File: src/rtl/m_edge_mc.sv
// m_edge_mc: multi-channel edge detector with pulse stretcher and a
// saturating per-channel event counter with a sticky overflow flag.
// Optional embedded assertions are enabled with `define M_EDGE_MC_SVA_EN.
module m_edge_mc #(
  parameter int unsigned N       = 4,
  parameter int unsigned STRETCH = 2,
  parameter int unsigned CNT_W   = 8
) (
  input  logic               clk,
  input  logic               rst_n,
  input  logic [N-1:0]       in_signal,
  input  logic [2*N-1:0]     edge_sel,
  input  logic               clr_cnt,
  output logic [N-1:0]       out_signal,
  output logic [N*CNT_W-1:0] evt_cnt,
  output logic [N-1:0]       ovf
);

  localparam int unsigned     ST_W    = $clog2(STRETCH + 1);
  localparam logic [ST_W-1:0] ST_LOAD = ST_W'(STRETCH);

  logic                  primed;
  logic [N-1:0]          in_q;
  logic [N-1:0]          rise;
  logic [N-1:0]          fall;
  logic [N-1:0]          det;
  logic [ST_W-1:0]       st_cnt [N];
  logic [ST_W-1:0]       st_nxt [N];
  logic [CNT_W-1:0]      cnt    [N];

  // Edge detection per channel; suppressed until the first post-reset sample is taken
  always_comb begin
    rise = in_signal & ~in_q;
    fall = ~in_signal & in_q;
    det  = '0;
    for (int unsigned i = 0; i < N; i++) begin
      if (primed) begin
        unique case (edge_sel[2*i +: 2])
          2'b01:   det[i] = rise[i];
          2'b10:   det[i] = fall[i];
          2'b11:   det[i] = rise[i] | fall[i];
          default: det[i] = 1'b0;
        endcase
      end
    end
  end

  // Stretch counter next value: a detection reloads (retrigger extends, never adds)
  always_comb begin
    for (int unsigned i = 0; i < N; i++) begin
      st_nxt[i] = st_cnt[i];
      if (det[i])
        st_nxt[i] = ST_LOAD;
      else if (st_cnt[i] != '0)
        st_nxt[i] = st_cnt[i] - ST_W'(1);
    end
  end

  // Flatten per-channel counters onto the packed output bus
  always_comb begin
    evt_cnt = '0;
    for (int unsigned i = 0; i < N; i++)
      evt_cnt[i*CNT_W +: CNT_W] = cnt[i];
  end

  // State registers: input history, stretch, output pulse, counters and overflow
  always_ff @(posedge clk) begin
    if (!rst_n) begin
      primed     <= 1'b0;
      in_q       <= '0;
      out_signal <= '0;
      ovf        <= '0;
      for (int unsigned i = 0; i < N; i++) begin
        st_cnt[i] <= '0;
        cnt[i]    <= '0;
      end
    end else begin
      primed <= 1'b1;
      in_q   <= in_signal;
      for (int unsigned i = 0; i < N; i++) begin
        st_cnt[i]     <= st_nxt[i];
        out_signal[i] <= (st_nxt[i] != '0);
        // Clear wins over detection, but an event in the clear cycle is still counted
        if (clr_cnt) begin
          cnt[i] <= det[i] ? CNT_W'(1) : '0;
          ovf[i] <= 1'b0;
        end else if (det[i]) begin
          if (cnt[i] == '1)
            ovf[i] <= 1'b1;
          else
            cnt[i] <= cnt[i] + CNT_W'(1);
        end
      end
    end
  end

`ifdef M_EDGE_MC_SVA_EN
  assume property (@(posedge clk) !$isunknown(edge_sel));

  for (genvar g = 0; g < N; g++) begin : g_sva
    a_det_pulse: assert property (@(posedge clk) disable iff (!rst_n)
      det[g] |=> out_signal[g]);
    a_max_len: assert property (@(posedge clk) disable iff (!rst_n)
      (!det[g]) [*STRETCH] |=> !out_signal[g]);
    a_cnt_mono: assert property (@(posedge clk) disable iff (!rst_n)
      !clr_cnt |=> cnt[g] >= $past(cnt[g]));
    a_ovf_max: assert property (@(posedge clk) disable iff (!rst_n)
      $rose(ovf[g]) |-> cnt[g] == '1);
  end
`endif

endmodule

File: config.mk
export PLATFORM = ihp-sg13g2
export DESIGN_NAME = m_edge_mc
export DESIGN_NICKNAME = d
export VERILOG_FILES = /design/src/rtl/m_edge_mc.sv
export SDC_FILE = /design/constraint.sdc
export NUM_CORES = 1
export LEC_CHECK = 0
export ABC_AREA = 1
export BUFFER_PORTS_ARGS = -buffer_cell sg13g2_buf_1
export CAP_MARGIN = 20
export CORE_MARGIN = 24
export CORE_UTILIZATION = 59
export CTS_CLUSTER_DIAMETER = 150
export DETAILED_ROUTE_END_ITERATION = 8
export PLACE_DENSITY_LB_ADDON = 0.3
export SYNTH_ARGS = -nofsm -noshare
export SYNTH_HDL_FRONTEND = slang
export SYNTH_SLANG_ARGS = --single-unit
export TNS_END_PERCENT = 30
File: constraint.sdc
create_clock -name clk -period 2.6 [get_ports clk]
set_input_delay 0.52 -clock clk [delete_from_list [all_inputs] [get_ports clk]]
set_output_delay 0.52 -clock clk [all_outputs]
set_load 0.05 [all_outputs]
[After elaboration in Yosys (flattened, before gate mapping)]
Memory sizes are Yosys's and may differ from the RTL's.
Index checks and enable logic that the tools add are counted.
Word-level totals
  bits in registers: 13
  bits in writable memories: 40
  output and inout port bits: 40
  word-level logic and storage cells: 124
  memories: 2
Memories
  cnt: depth 4, width 8, rd ports 4, clocked after Yosys merged registers in 0, write ports 4, RTL line 29  | logic [CNT_W-1:0] cnt [N];
  st_cnt: depth 4, width 2, rd ports 4, clocked after Yosys merged registers in 0, write ports 4, RTL line 27  | logic [ST_W-1:0] st_cnt [N];
Cells by class
  add/subtract/negate cells: 8
  equal/unequal tests: 16
  muxes and demuxes: 57
  bitwise logic cells: 21
  reductions and logical operators: 13
Operators by type and width (number)
  $mux W8: 8
  $mux W1: 33
  $add A8 B1 Y8 const B: 4
  $eq A8 B8 Y1 const B: 4
  $mux W2: 12
  $eq A2 B2 Y1 const B: 8
  $or A1 B1 Y1: 16
  $reduce_bool A2 Y1: 8
  $pmux W1 S3: 4
  $and A4 B4 Y4: 2
  $eq A2 B1 Y1 const B: 4
  $not A4 Y4: 2
  $reduce_and A2 Y1: 4
  $sub A2 B1 Y2 const B: 4
  $reduce_or A2 Y1: 1
  $not A1 Y1: 1

[Logic depth before layout (Yosys ltp)]
Gate-level depths: netlist of run 1.
  depth in word-level cells: 10
  depth in mapped cells: 10

[Least setup slack after synthesis of run 1]
Ideal clock, no wire load.
  path kind: input port to flip-flop
  start point: in edge_sel[1]
  end point: mem cnt[0][1]
  library setup time: 128 ps
  arrival: 1156 ps
  required time: 2472 ps
  path slack: 1316 ps
  cell stages on the path: 8
  path through: inv_1 -> o21ai_1 -> and3_1 -> buf_2 -> nand2_2 -> nor2_1 -> nand3_1 -> o21ai_1
RTL lines
  from (decl): RTL line 12  | input logic [2*N-1:0] edge_sel,
  to (decl): RTL line 29

==> flow_metrics.py, run 1 <==
metrics = {
    "setup_path": {
        "r2r-end": "cnt[2][0]$_SDFFCE_PN0P_",
        "r2r_cells": 7,
        "path_cells": "buf_1 -> inv_1 -> nor2_2 -> buf_1 -> buf_1 -> nand3_1 -> nand2_1 -> nand2_1 -> nand2_1",
        "crit_end": "cnt[1][0]$_SDFFCE_PN0P_",
        "reg2reg_slack_ps": 1310,
        "path_delay_family": "buffers and inverters",
        "slowest_stage": "nand3_1",
        "rr_startpoint": "cnt[2][0]$_SDFFCE_PN0P_",
        "critPathCaptureType": "flop",
        "path_max_fanout": 8,
        "cp_num_buf_inv": 4,
        "cp.depth": 9,
        "critPathLaunchType": "input port",
        "crit_type": "in2reg",
        "required_ps": 2710,
        "worstPathArrival_ps": 1710,
        "cpPeakStageDelay_ps": 240,
        "startpoint": "rst_n",
    },
    "detailed_routing": {
        "dr.pass1.iters": 4,
        "drtIter0Drc": 99,
        "totalWireLength_mm": 7.82,
        "drcViolationCount": 0,
        "vias": 2094,
        "drt-vias-per-instance": 5.12,
        "final_antenna_net_count": 0,
        "wl_per_cell_um": 19.1,
        "dr_wl_metal4_um": 197,
        "wl_metal2_mm": 4.09,
        "metal3_length_mm": 3.53,
    },
    "sta": {
        "max_freq_ghz": 0.624,
        "finalSetupTns_ps": 0,
        "tightest_slew_ps": 232,
        "setup_viol": 0,
        "period_share_pct": 61.6,
        "relSlewSlack_pct": 90.8,
        "rsz0062_at_grt": "no",
        "drv_fanout": 0,
        "fin_crit_ps": 1600,
        "hold_slack_ps": 270,
        "final_max_slew_viol_count": 0,
        "hold_viol_final": 0,
        "skew_ps": 3.30,
    },
    "finish": {
        "final_area_um2": 5520,
        "seq_area_um2": 2600,
        "fin_util_pct": 75.2,
        "layout-drive-gt1-share_pct": 5.38,
        "multiInputGateArea_um2": 1730,
        "instances_no_fill": 409,
        "fin_nets": 423,
        "fillers": 332,
        "antennaDiodeCount": 0,
        "area_growth_pct": 19.4,
    },
    "place": {
        "io_buffers": 54,
        "hpwl_mm": 6.46,
        "placed_cells": 397,
        "gp_congestion": 0.490,
        "dpl_cell_area_um2": 5370,
    },
    "grt": {
        "grt_max_degree": 9,
        "grt_pass1_wl_mm": 12.7,
        "grt_use_total_pct": 6.08,
        "grt_pass1_vias": 2122,
        "grt-ovfl-total": 0,
        "antenna_found_initial": 0,
    },
    "synthesis": {
        "yosysSeqAreaShare_pct": 56.2,
        "synth_cell_type_count": 28,
        "synth_area_um2": 4620,
        "syn_inst": 291,
        "syn_area_per_cell_um2": 15.9,
        "ys_seq_elements": 53,
        "ys_warn_count": 1,
    },
    "floorplan": {
        "rows": 22,
        "fp.dieArea_um2": 18600,
        "tap_cells": 0,
        "start_util_pct": 62.9,
        "die_h_um": 137,
        "num_io_pins": 55,
        "core_area_um2": 7340,
        "die_x_um": 137,
    },
    "job": {
        "max_cap_viol_count": 0,
    },
    "cts": {
        "clk_pin_slew_ps": 50,
        "h-tree-depth": 3,
        "cts_resized": 0,
        "cts_max_path_buffers": 2,
        "post-cts-setup-buffers": 0,
        "cts_buffers": 9,
        "clock_sinks": 53,
        "hold_buffers": 0,
        "clock_latency_ps": 220,
        "cts-root-buf": "buf_4",
        "cts_tree": "done",
    },
    "worst_hold_path": {
        "hold_class": "reg2reg",
    },
    "run_status": {
        "status": "completed",
    },
    "power_and_ir_drop": {
        "ir_drop_uv": 3160,
        "p_leak_nw": 136,
        "powerDensity_nw_per_um2": 269,
    },
}
==> area by class of cell <==
cell class              instances  area share (%)
flip-flops and latches         53            47.0
multi-input cells             190            31.4
repair buffers                 60            7.89
tie cells                      53            6.97
inverters                      41            4.07
clock buffers                   9            2.37
clock inverters                 3           0.296
==> layout by cell type, fill, tap and decap left out <==
cell type	count
a21o_1	1
a21oi_1	23
a21oi_2	2
and2_1	1
and3_1	1
buf_1	60
buf_4	9
dfrbpq_1	53
inv_1	43
inv_2	1
nand2_1	44
nand2_2	5
nand2b_1	3
nand3_1	23
nand3b_1	4
nand4_1	4
nor2_1	27
nor2_2	2
nor2b_1	3
nor2b_2	1
nor3_1	5
nor3_2	2
nor4_1	4
o21ai_1	24
tiehi	53
xnor2_1	10
xor2_1	1
==> synthesized netlist by cell type, drive strengths merged <==
| cell | instances | area share, % |
|---|---|---|
| nor2b | 4 | 0.86 |
| xor2 | 1 | 0.31 |
| and2 | 1 | 0.20 |
| a21o | 1 | 0.27 |
| nor2 | 29 | 4.7 |
| a21oi | 25 | 5.1 |
| nand2 | 49 | 8.1 |
| buf | 6 | 1.3 |
| nand4 | 4 | 0.94 |
| o21ai | 24 | 4.7 |
| inv | 41 | 4.9 |
| nand2b | 3 | 0.59 |
| tiehi | 1 | 0.16 |
| nand3 | 23 | 4.5 |
| nor3 | 7 | 1.7 |
| xnor2 | 10 | 3.1 |
| nand3b | 4 | 1.1 |
| and3 | 1 | 0.27 |
| nor4 | 4 | 0.94 |
| dfrbpq | 53 | 56 |
==> per-stage QoR <==
step | power (mW) | setup slack, ps
2_1_floorplan | 1.19 | 1320
3_3_place_gp | 1.20 | 857
3_5_place_dp | 1.20 | 766
4_1_cts | 1.50 | 1000
5_1_grt | 1.54 | 850
6_report | 1.49 | 998
==> worst min-delay path by stage <==
stage	from	endpoint	slack (ps)	cells after the start
after floorplan	st_cnt[0][0]$_SDFF_PN0_	st_cnt[0][0]$_SDFF_PN0_	240	1
after global placement	st_cnt[3][0]$_SDFF_PN0_	st_cnt[3][0]$_SDFF_PN0_	250	1
after detailed placement	st_cnt[3][0]$_SDFF_PN0_	st_cnt[3][0]$_SDFF_PN0_	260	1
after CTS	st_cnt[3][0]$_SDFF_PN0_	st_cnt[3][0]$_SDFF_PN0_	270	1
after global routing	st_cnt[3][0]$_SDFF_PN0_	st_cnt[3][0]$_SDFF_PN0_	280	1
final	st_cnt[3][0]$_SDFF_PN0_	st_cnt[3][0]$_SDFF_PN0_	270	1
==> kinds of logic (layout without fill, tap and decap cells) <==
family                 after synthesis  count (layout)  share of synthesized area, %
AND/OR/NAND/NOR                    129             129                          23.9
flip-flops                          53              53                          56.2
AO/OA/AOI/OAI                       50              50                          10.1
buffers and inverters               47             113                          6.20
XOR/XNOR                            11              11                          3.45
other                                1              53                         0.157
==> state kept, by name (all words and copies together), names as in the netlist <==
signal / flops
ovf: 4
cnt: 32
primed: 1
in_q: 4
st_cnt: 8
out_signal: 4
==> metal layers <==
metal / global-route usage, % / up-vias / share of wire, %
Metal5: 0 / - / 0
Metal4: 0 / 0 / 2.5
Metal2: 15.4 / 882 / 52
Metal1: - / 1167 / -
Metal3: 9.60 / 45 / 45
==> power breakdown <==
part | internal, mW | switching [mW]
combinational | 0.0180 | 0.0526
sequential | 1.11 | 0.00594
clock | 0.131 | 0.166
Power figures use the tool's default switching activity.
==> inputs of run 2 (changes only) <==
Settings changed: ABC_AREA 1 to 0, CORE_UTILIZATION 59 to 55.
Clock period 2.6 ns to 1.59 ns, I/O delays scaled along.
==> flow_metrics.py, run 2 <==
metrics = {
    "setup_path": {
        "critPathLaunchType": "flop",
        "cp_num_buf_inv": 1,
        "path_delay_family": "compound AO/OA/AOI/OAI gates",
        "required_ps": 1700,
        "path_max_fanout": 7,
        "path_cells": "and4_2 -> a221oi_1 -> buf_1 -> nand3_1 -> a21oi_1",
        "worstPathArrival_ps": 1360,
        "rr_startpoint": "cnt[3][0]$_DFFE_PP_",
        "startpoint": "cnt[3][0]$_DFFE_PP_",
        "crit_type": "reg2reg",
        "critPathCaptureType": "flop",
        "slowest_stage": "a221oi_1",
        "cpPeakStageDelay_ps": 330,
    },
    "detailed_routing": {
        "metal3_length_mm": 3.41,
        "drt-vias-per-instance": 5.38,
        "totalWireLength_mm": 8.44,
        "final_antenna_net_count": 0,
        "dr_wl_metal4_um": 95,
        "vias": 2054,
        "dr.pass1.iters": 4,
        "drtIter0Drc": 163,
        "drcViolationCount": 0,
        "wl_metal2_mm": 4.94,
        "wl_per_cell_um": 22.1,
    },
    "synthesis": {
        "synth_area_um2": 4640,
        "synth_compound_area_share_pct": 12.0,
        "yosys.area.top_type": "dfrbpq_1",
        "yosys.area_share.simple_pct": 23.9,
        "ys.flop_type": "dfrbpq_1",
        "ys_seq_elements": 53,
        "muxShareOfSynthArea_pct": 3.13,
        "ys_warn_count": 1,
        "synth_cell_type_count": 25,
        "synth_commonest_cells": "dfrbpq_1 (53), a21oi_1 (32), inv_1 (26)",
        "synth_comb_area_leader": "simple AND/OR/NAND/NOR gates",
        "netlist.area_leader.share_pct": 55.9,
        "synthMostInstantiatedCell": "dfrbpq_1",
        "syn_inst": 260,
        "synth-xor-area-share_pct": 0.313,
        "syn_area_per_cell_um2": 17.9,
        "ys_top_cells_by_area": "dfrbpq_1 (56%), a21oi_1 (6.3%), nand3_1 (4.1%)",
        "yosysSeqAreaShare_pct": 55.9,
    },
    "sta": {
        "max_freq_ghz": 0.801,
        "relSlewSlack_pct": 85.5,
        "setup_viol": 0,
        "hold_slack_ps": 232,
        "final_max_slew_viol_count": 0,
        "skew_ps": 5.80,
        "period_share_pct": 78.5,
        "hold_viol_final": 0,
        "rsz0062_at_grt": "no",
        "tightest_slew_ps": 364,
        "fin_crit_ps": 1250,
        "finalSetupTns_ps": 0,
        "drv_fanout": 0,
    },
    "floorplan": {
        "die_x_um": 140,
        "die_h_um": 140,
        "rows": 23,
        "core_area_um2": 7970,
        "fp.dieArea_um2": 19600,
        "tap_cells": 0,
        "start_util_pct": 58.2,
        "num_io_pins": 55,
    },
    "power_and_ir_drop": {
        "total_power_mw": 2.42,
        "powerDensity_nw_per_um2": 434,
        "ir_drop_uv": 4210,
        "p_leak_nw": 170,
    },
    "grt": {
        "grt_max_degree": 9,
        "grt_use_total_pct": 6.24,
        "grt_pass1_wl_mm": 13.8,
        "antenna_found_initial": 0,
        "grt_pass1_vias": 2133,
        "grt-ovfl-total": 0,
    },
    "cts": {
        "clock_sinks": 53,
        "cts-root-buf": "buf_4",
        "hold_buffers": 0,
        "cts_tree": "done",
        "clk_pin_slew_ps": 50,
        "cts_max_path_buffers": 2,
        "h-tree-depth": 3,
        "post-cts-setup-buffers": 0,
        "cts_buffers": 9,
        "cts_resized": 0,
        "clock_latency_ps": 230,
    },
    "finish": {
        "multiInputGateArea_um2": 1830,
        "largest_reg_flops": 32,
        "fillers": 386,
        "layout_commonest_cell": "buf_1",
        "largestRegisters": "cnt x32, st_cnt x8",
        "mostFrequentLayoutCells": "buf_1 (65), dfrbpq_1 (53), tiehi (53), a21oi_1 (32), inv_1 (29)",
        "area_growth_pct": 20.1,
        "final_area_um2": 5580,
        "seq_area_um2": 2600,
        "instances_no_fill": 382,
        "fin_nets": 396,
        "antennaDiodeCount": 0,
        "top_register": "cnt",
        "layout-drive-gt1-share_pct": 3.14,
    },
    "place": {
        "dpl_cell_area_um2": 5430,
        "io_buffers": 54,
        "hpwl_mm": 6.74,
        "placed_cells": 370,
        "gp_congestion": 0.496,
    },
    "worst_hold_path": {
        "hold_class": "in2reg",
        "min_from": "rst_n",
    },
    "job": {
        "max_cap_viol_count": 0,
    },
    "run_status": {
        "status": "completed",
    },
}
[run 2: changes by cell type after synthesis, moves of 10 or more]
cell and change:
nand2_1 -38, and2_1 +18, o21ai_1 -18, inv_1 -14, nor2_1 -14, and4_1 +12, a21o_1 +11, and3_1 +10
[run 2: final timing paths]
kind / endpoint / slack [ps] / cells after the start
worst max register to register: cnt[3][6]$_SDFFCE_PN0P_ / 340 / 5
worst max-delay path: cnt[3][6]$_SDFFCE_PN0P_ / 340 / 5
worst min register to register: st_cnt[0][0]$_SDFF_PN0_ / 280 / 1
worst min-delay path: primed$_DFF_P_ / 230 / 1
[run 2: per-layer routing]
layer | vias to the layer above | share of wire, % | GRT usage, %
Metal3 | 19 | 40 | 8.88
Metal5 | - | 0 | 0
Metal2 | 882 | 59 | 16.9
Metal1 | 1153 | - | -
Metal4 | 0 | 1.1 | 0.141
[run 2: logic make-up (layout without fill, tap and decap cells)]
logic type	after synthesis	after routing
buf+inv	34	104
simple gates	109	109
flops	53	53
compound gates	54	54
xor+xnor	1	1
mux	8	8
other cells	1	53
[run 2: final cells by class]
class	count	share of cell area, %
Sequential cell	53	46.6
Clock buffer	9	2.34
Inverter	26	2.54
Tie cell	53	6.90
Multi-Input combinational cell	172	32.7
Clock inverter	3	0.293
Timing Repair Buffer	66	8.62
[run 2: metrics by stage]
step	utilization [%]	setup WS [ps]
floorplan	-	423
global placement	68.1	252
detailed placement	68.1	193
CTS	70.0	352
global route	70.0	252
finish	70.0	342
[run 2: where the power goes]
part | switching [mW] | total, mW | internal, mW
Sequential | 0.00810 | 1.82 | 1.81
Combinational | 0.0751 | 0.103 | 0.0281
Clock | 0.279 | 0.494 | 0.214
[run 2: worst reg2reg max path: cells and delay by family, from the launching register on]
family	cells	stage delay (ps)
AO/OA/AOI/OAI	2	420
flip-flops	1	240
buffers and inverters	1	210
AND/OR/NAND/NOR	2	260
==> inputs of run 3 (changes only) <==
Clock period 1.59 ns to 1.2 ns, I/O delays scaled along.
==> flow_metrics.py, run 3 (synthesized netlist as in run 2, its figures left out) <==
metrics = {
    "sta": {
        "max_freq_ghz": 0.922,
        "finalSetupTns_ps": 0,
        "drv_fanout": 0,
        "fin_crit_ps": 1080,
        "setup_viol": 0,
        "tightest_slew_ps": 242,
        "final_max_slew_viol_count": 0,
        "hold_viol_final": 0,
        "skew_ps": 4.37,
        "rsz0062_at_grt": "no",
        "relSlewSlack_pct": 90.3,
        "period_share_pct": 90.4,
    },
    "detailed_routing": {
        "drcViolationCount": 0,
        "final_antenna_net_count": 0,
        "metal3_length_mm": 3.53,
        "totalWireLength_mm": 8.60,
        "dr_wl_metal4_um": 241,
        "wl_metal2_mm": 4.83,
        "dr.pass1.iters": 4,
        "drtIter0Drc": 217,
        "vias": 2173,
        "drt-vias-per-instance": 5.49,
        "wl_per_cell_um": 21.7,
    },
    "grt": {
        "grt_pass1_vias": 2153,
        "grt_pass1_wl_mm": 13.8,
        "grt_max_degree": 9,
        "antenna_found_initial": 0,
        "grt_use_total_pct": 6.16,
        "grt-ovfl-total": 0,
    },
    "floorplan": {
        "num_io_pins": 55,
        "start_util_pct": 58.2,
        "fp.dieArea_um2": 19600,
        "die_h_um": 140,
        "core_area_um2": 7970,
        "tap_cells": 0,
        "die_x_um": 140,
        "rows": 23,
    },
    "cts": {
        "clock_sinks": 53,
        "cts_tree": "done",
        "cts_max_path_buffers": 2,
        "cts-root-buf": "buf_4",
        "clk_pin_slew_ps": 50,
        "clock_latency_ps": 230,
        "post-cts-setup-buffers": 0,
        "cts_buffers": 9,
        "h-tree-depth": 3,
    },
    "setup_path": {
        "slowest_stage": "a221oi_1",
        "critPathLaunchType": "flop",
        "reg2reg_slack_ps": 120,
        "r2r_cells": 5,
        "path_cells": "nand3b_1 -> a221oi_1 -> buf_2 -> nand4_1 -> mux2_1",
        "critPathCaptureType": "flop",
        "r2r-end": "cnt[1][5]$_SDFFCE_PN0P_",
        "cpPeakStageDelay_ps": 220,
        "path_max_fanout": 5,
        "required_ps": 1310,
        "worstPathArrival_ps": 1200,
        "rr_startpoint": "in_q[1]$_SDFF_PN0_",
        "crit_type": "reg2reg",
        "startpoint": "in_q[1]$_SDFF_PN0_",
    },
    "run_status": {
        "status": "completed",
    },
    "finish": {
        "seq_area_um2": 2600,
        "antennaDiodeCount": 0,
        "top_register": "cnt",
        "multiInputGateArea_um2": 1830,
        "instances_no_fill": 396,
        "mostFrequentLayoutCells": "buf_1 (76), tiehi (53), dfrbpq_1 (51), a21oi_1 (32), inv_1 (29)",
        "fillers": 387,
        "fin_nets": 410,
        "final_area_um2": 5690,
        "layout_commonest_cell": "buf_1",
        "largest_reg_flops": 32,
        "layout-drive-gt1-share_pct": 4.29,
        "largestRegisters": "cnt x32, st_cnt x8",
        "area_growth_pct": 22.5,
        "fin_util_pct": 71.3,
    },
    "power_and_ir_drop": {
        "ir_drop_uv": 3450,
        "powerDensity_nw_per_um2": 565,
        "total_power_mw": 3.22,
        "p_leak_nw": 161,
    },
    "worst_hold_path": {
        "hold_depth": 2,
        "min_from": "in_signal[0]",
        "hold_class": "in2reg",
        "hold_end": "in_q[0]$_SDFF_PN0_",
    },
    "job": {
        "max_cap_viol_count": 0,
    },
    "place": {
        "dpl_cell_area_um2": 5530,
        "gp_congestion": 0.495,
        "io_buffers": 54,
        "hpwl_mm": 6.90,
        "placed_cells": 384,
    },
}
-- run 3: cell types whose count changed in the layout (fill, tap and decap cells not counted), sizes merged --
cell | previous run | this run
buf | 75 | 89
-- run 3: cell type report --
cell class | instances | share of cell area (%)
clock buffers | 9 | 2.30
multi-input cells | 172 | 32.1
clock inverters | 3 | 0.287
repair buffers | 80 | 10.3
tie cells | 53 | 6.76
flip-flops and latches | 53 | 45.7
inverters | 26 | 2.49
-- run 3: per-stage QoR --
stage | hold slack, ps | worst slack, ps
after floorplan | 260 | 32.6
after global placement | 267 | 49.7
after detailed placement | 271 | -0.895
after CTS | 173 | 84.8
after global routing | 167 | 22.0
final | 181 | 115
-- run 3: worst max path at each step --
stage / endpoint / slack, ps / cells past startpoint
final: cnt[1][5]$_SDFFCE_PN0P_ / 120 / 5
after floorplan: cnt[3][2]$_SDFFCE_PN0P_ / 30 / 5
after detailed placement: cnt[1][3]$_SDFFCE_PN0P_ / -0.9 / 7
after global placement: cnt[2][4]$_SDFFCE_PN0P_ / 50 / 5
after CTS: cnt[3][6]$_SDFFCE_PN0P_ / 80 / 6
after global routing: cnt[1][3]$_SDFFCE_PN0P_ / 20 / 6
-- run 3: what timing repair did --
action | 4_1_cts | 5_1_grt
setup endpoints to repair | 0 | 2
hold buffers | 0 | 0
resized for setup | 0 | 3
endpoints found under the hold margin | 0 | 0
-- run 3: layer usage --
metal / track usage (%) / part of all wire, % / vias up
Metal2: 16.6 / 56 / 938
Metal3: 8.89 / 41 / 55
Metal4: 0.0236 / 2.8 / 0
Metal5: 0 / 0 / -
Metal1: - / - / 1180
-- run 3: where the power goes --
part / total, mW / internal (mW) / switching (mW)
Combinational: 0.147 / 0.0431 / 0.104
Sequential: 2.41 / 2.40 / 0.00913
Clock: 0.657 / 0.284 / 0.373
-- run 3: critical path, delay by kind of cell, from the launching register on --
| family | cells | cell delay [ps] |
|---|---|---|
| simple gates | 2 | 260 |
| compound gates | 1 | 220 |
| flops | 1 | 180 |
| mux | 1 | 160 |
| buf+inv | 1 | 150 |
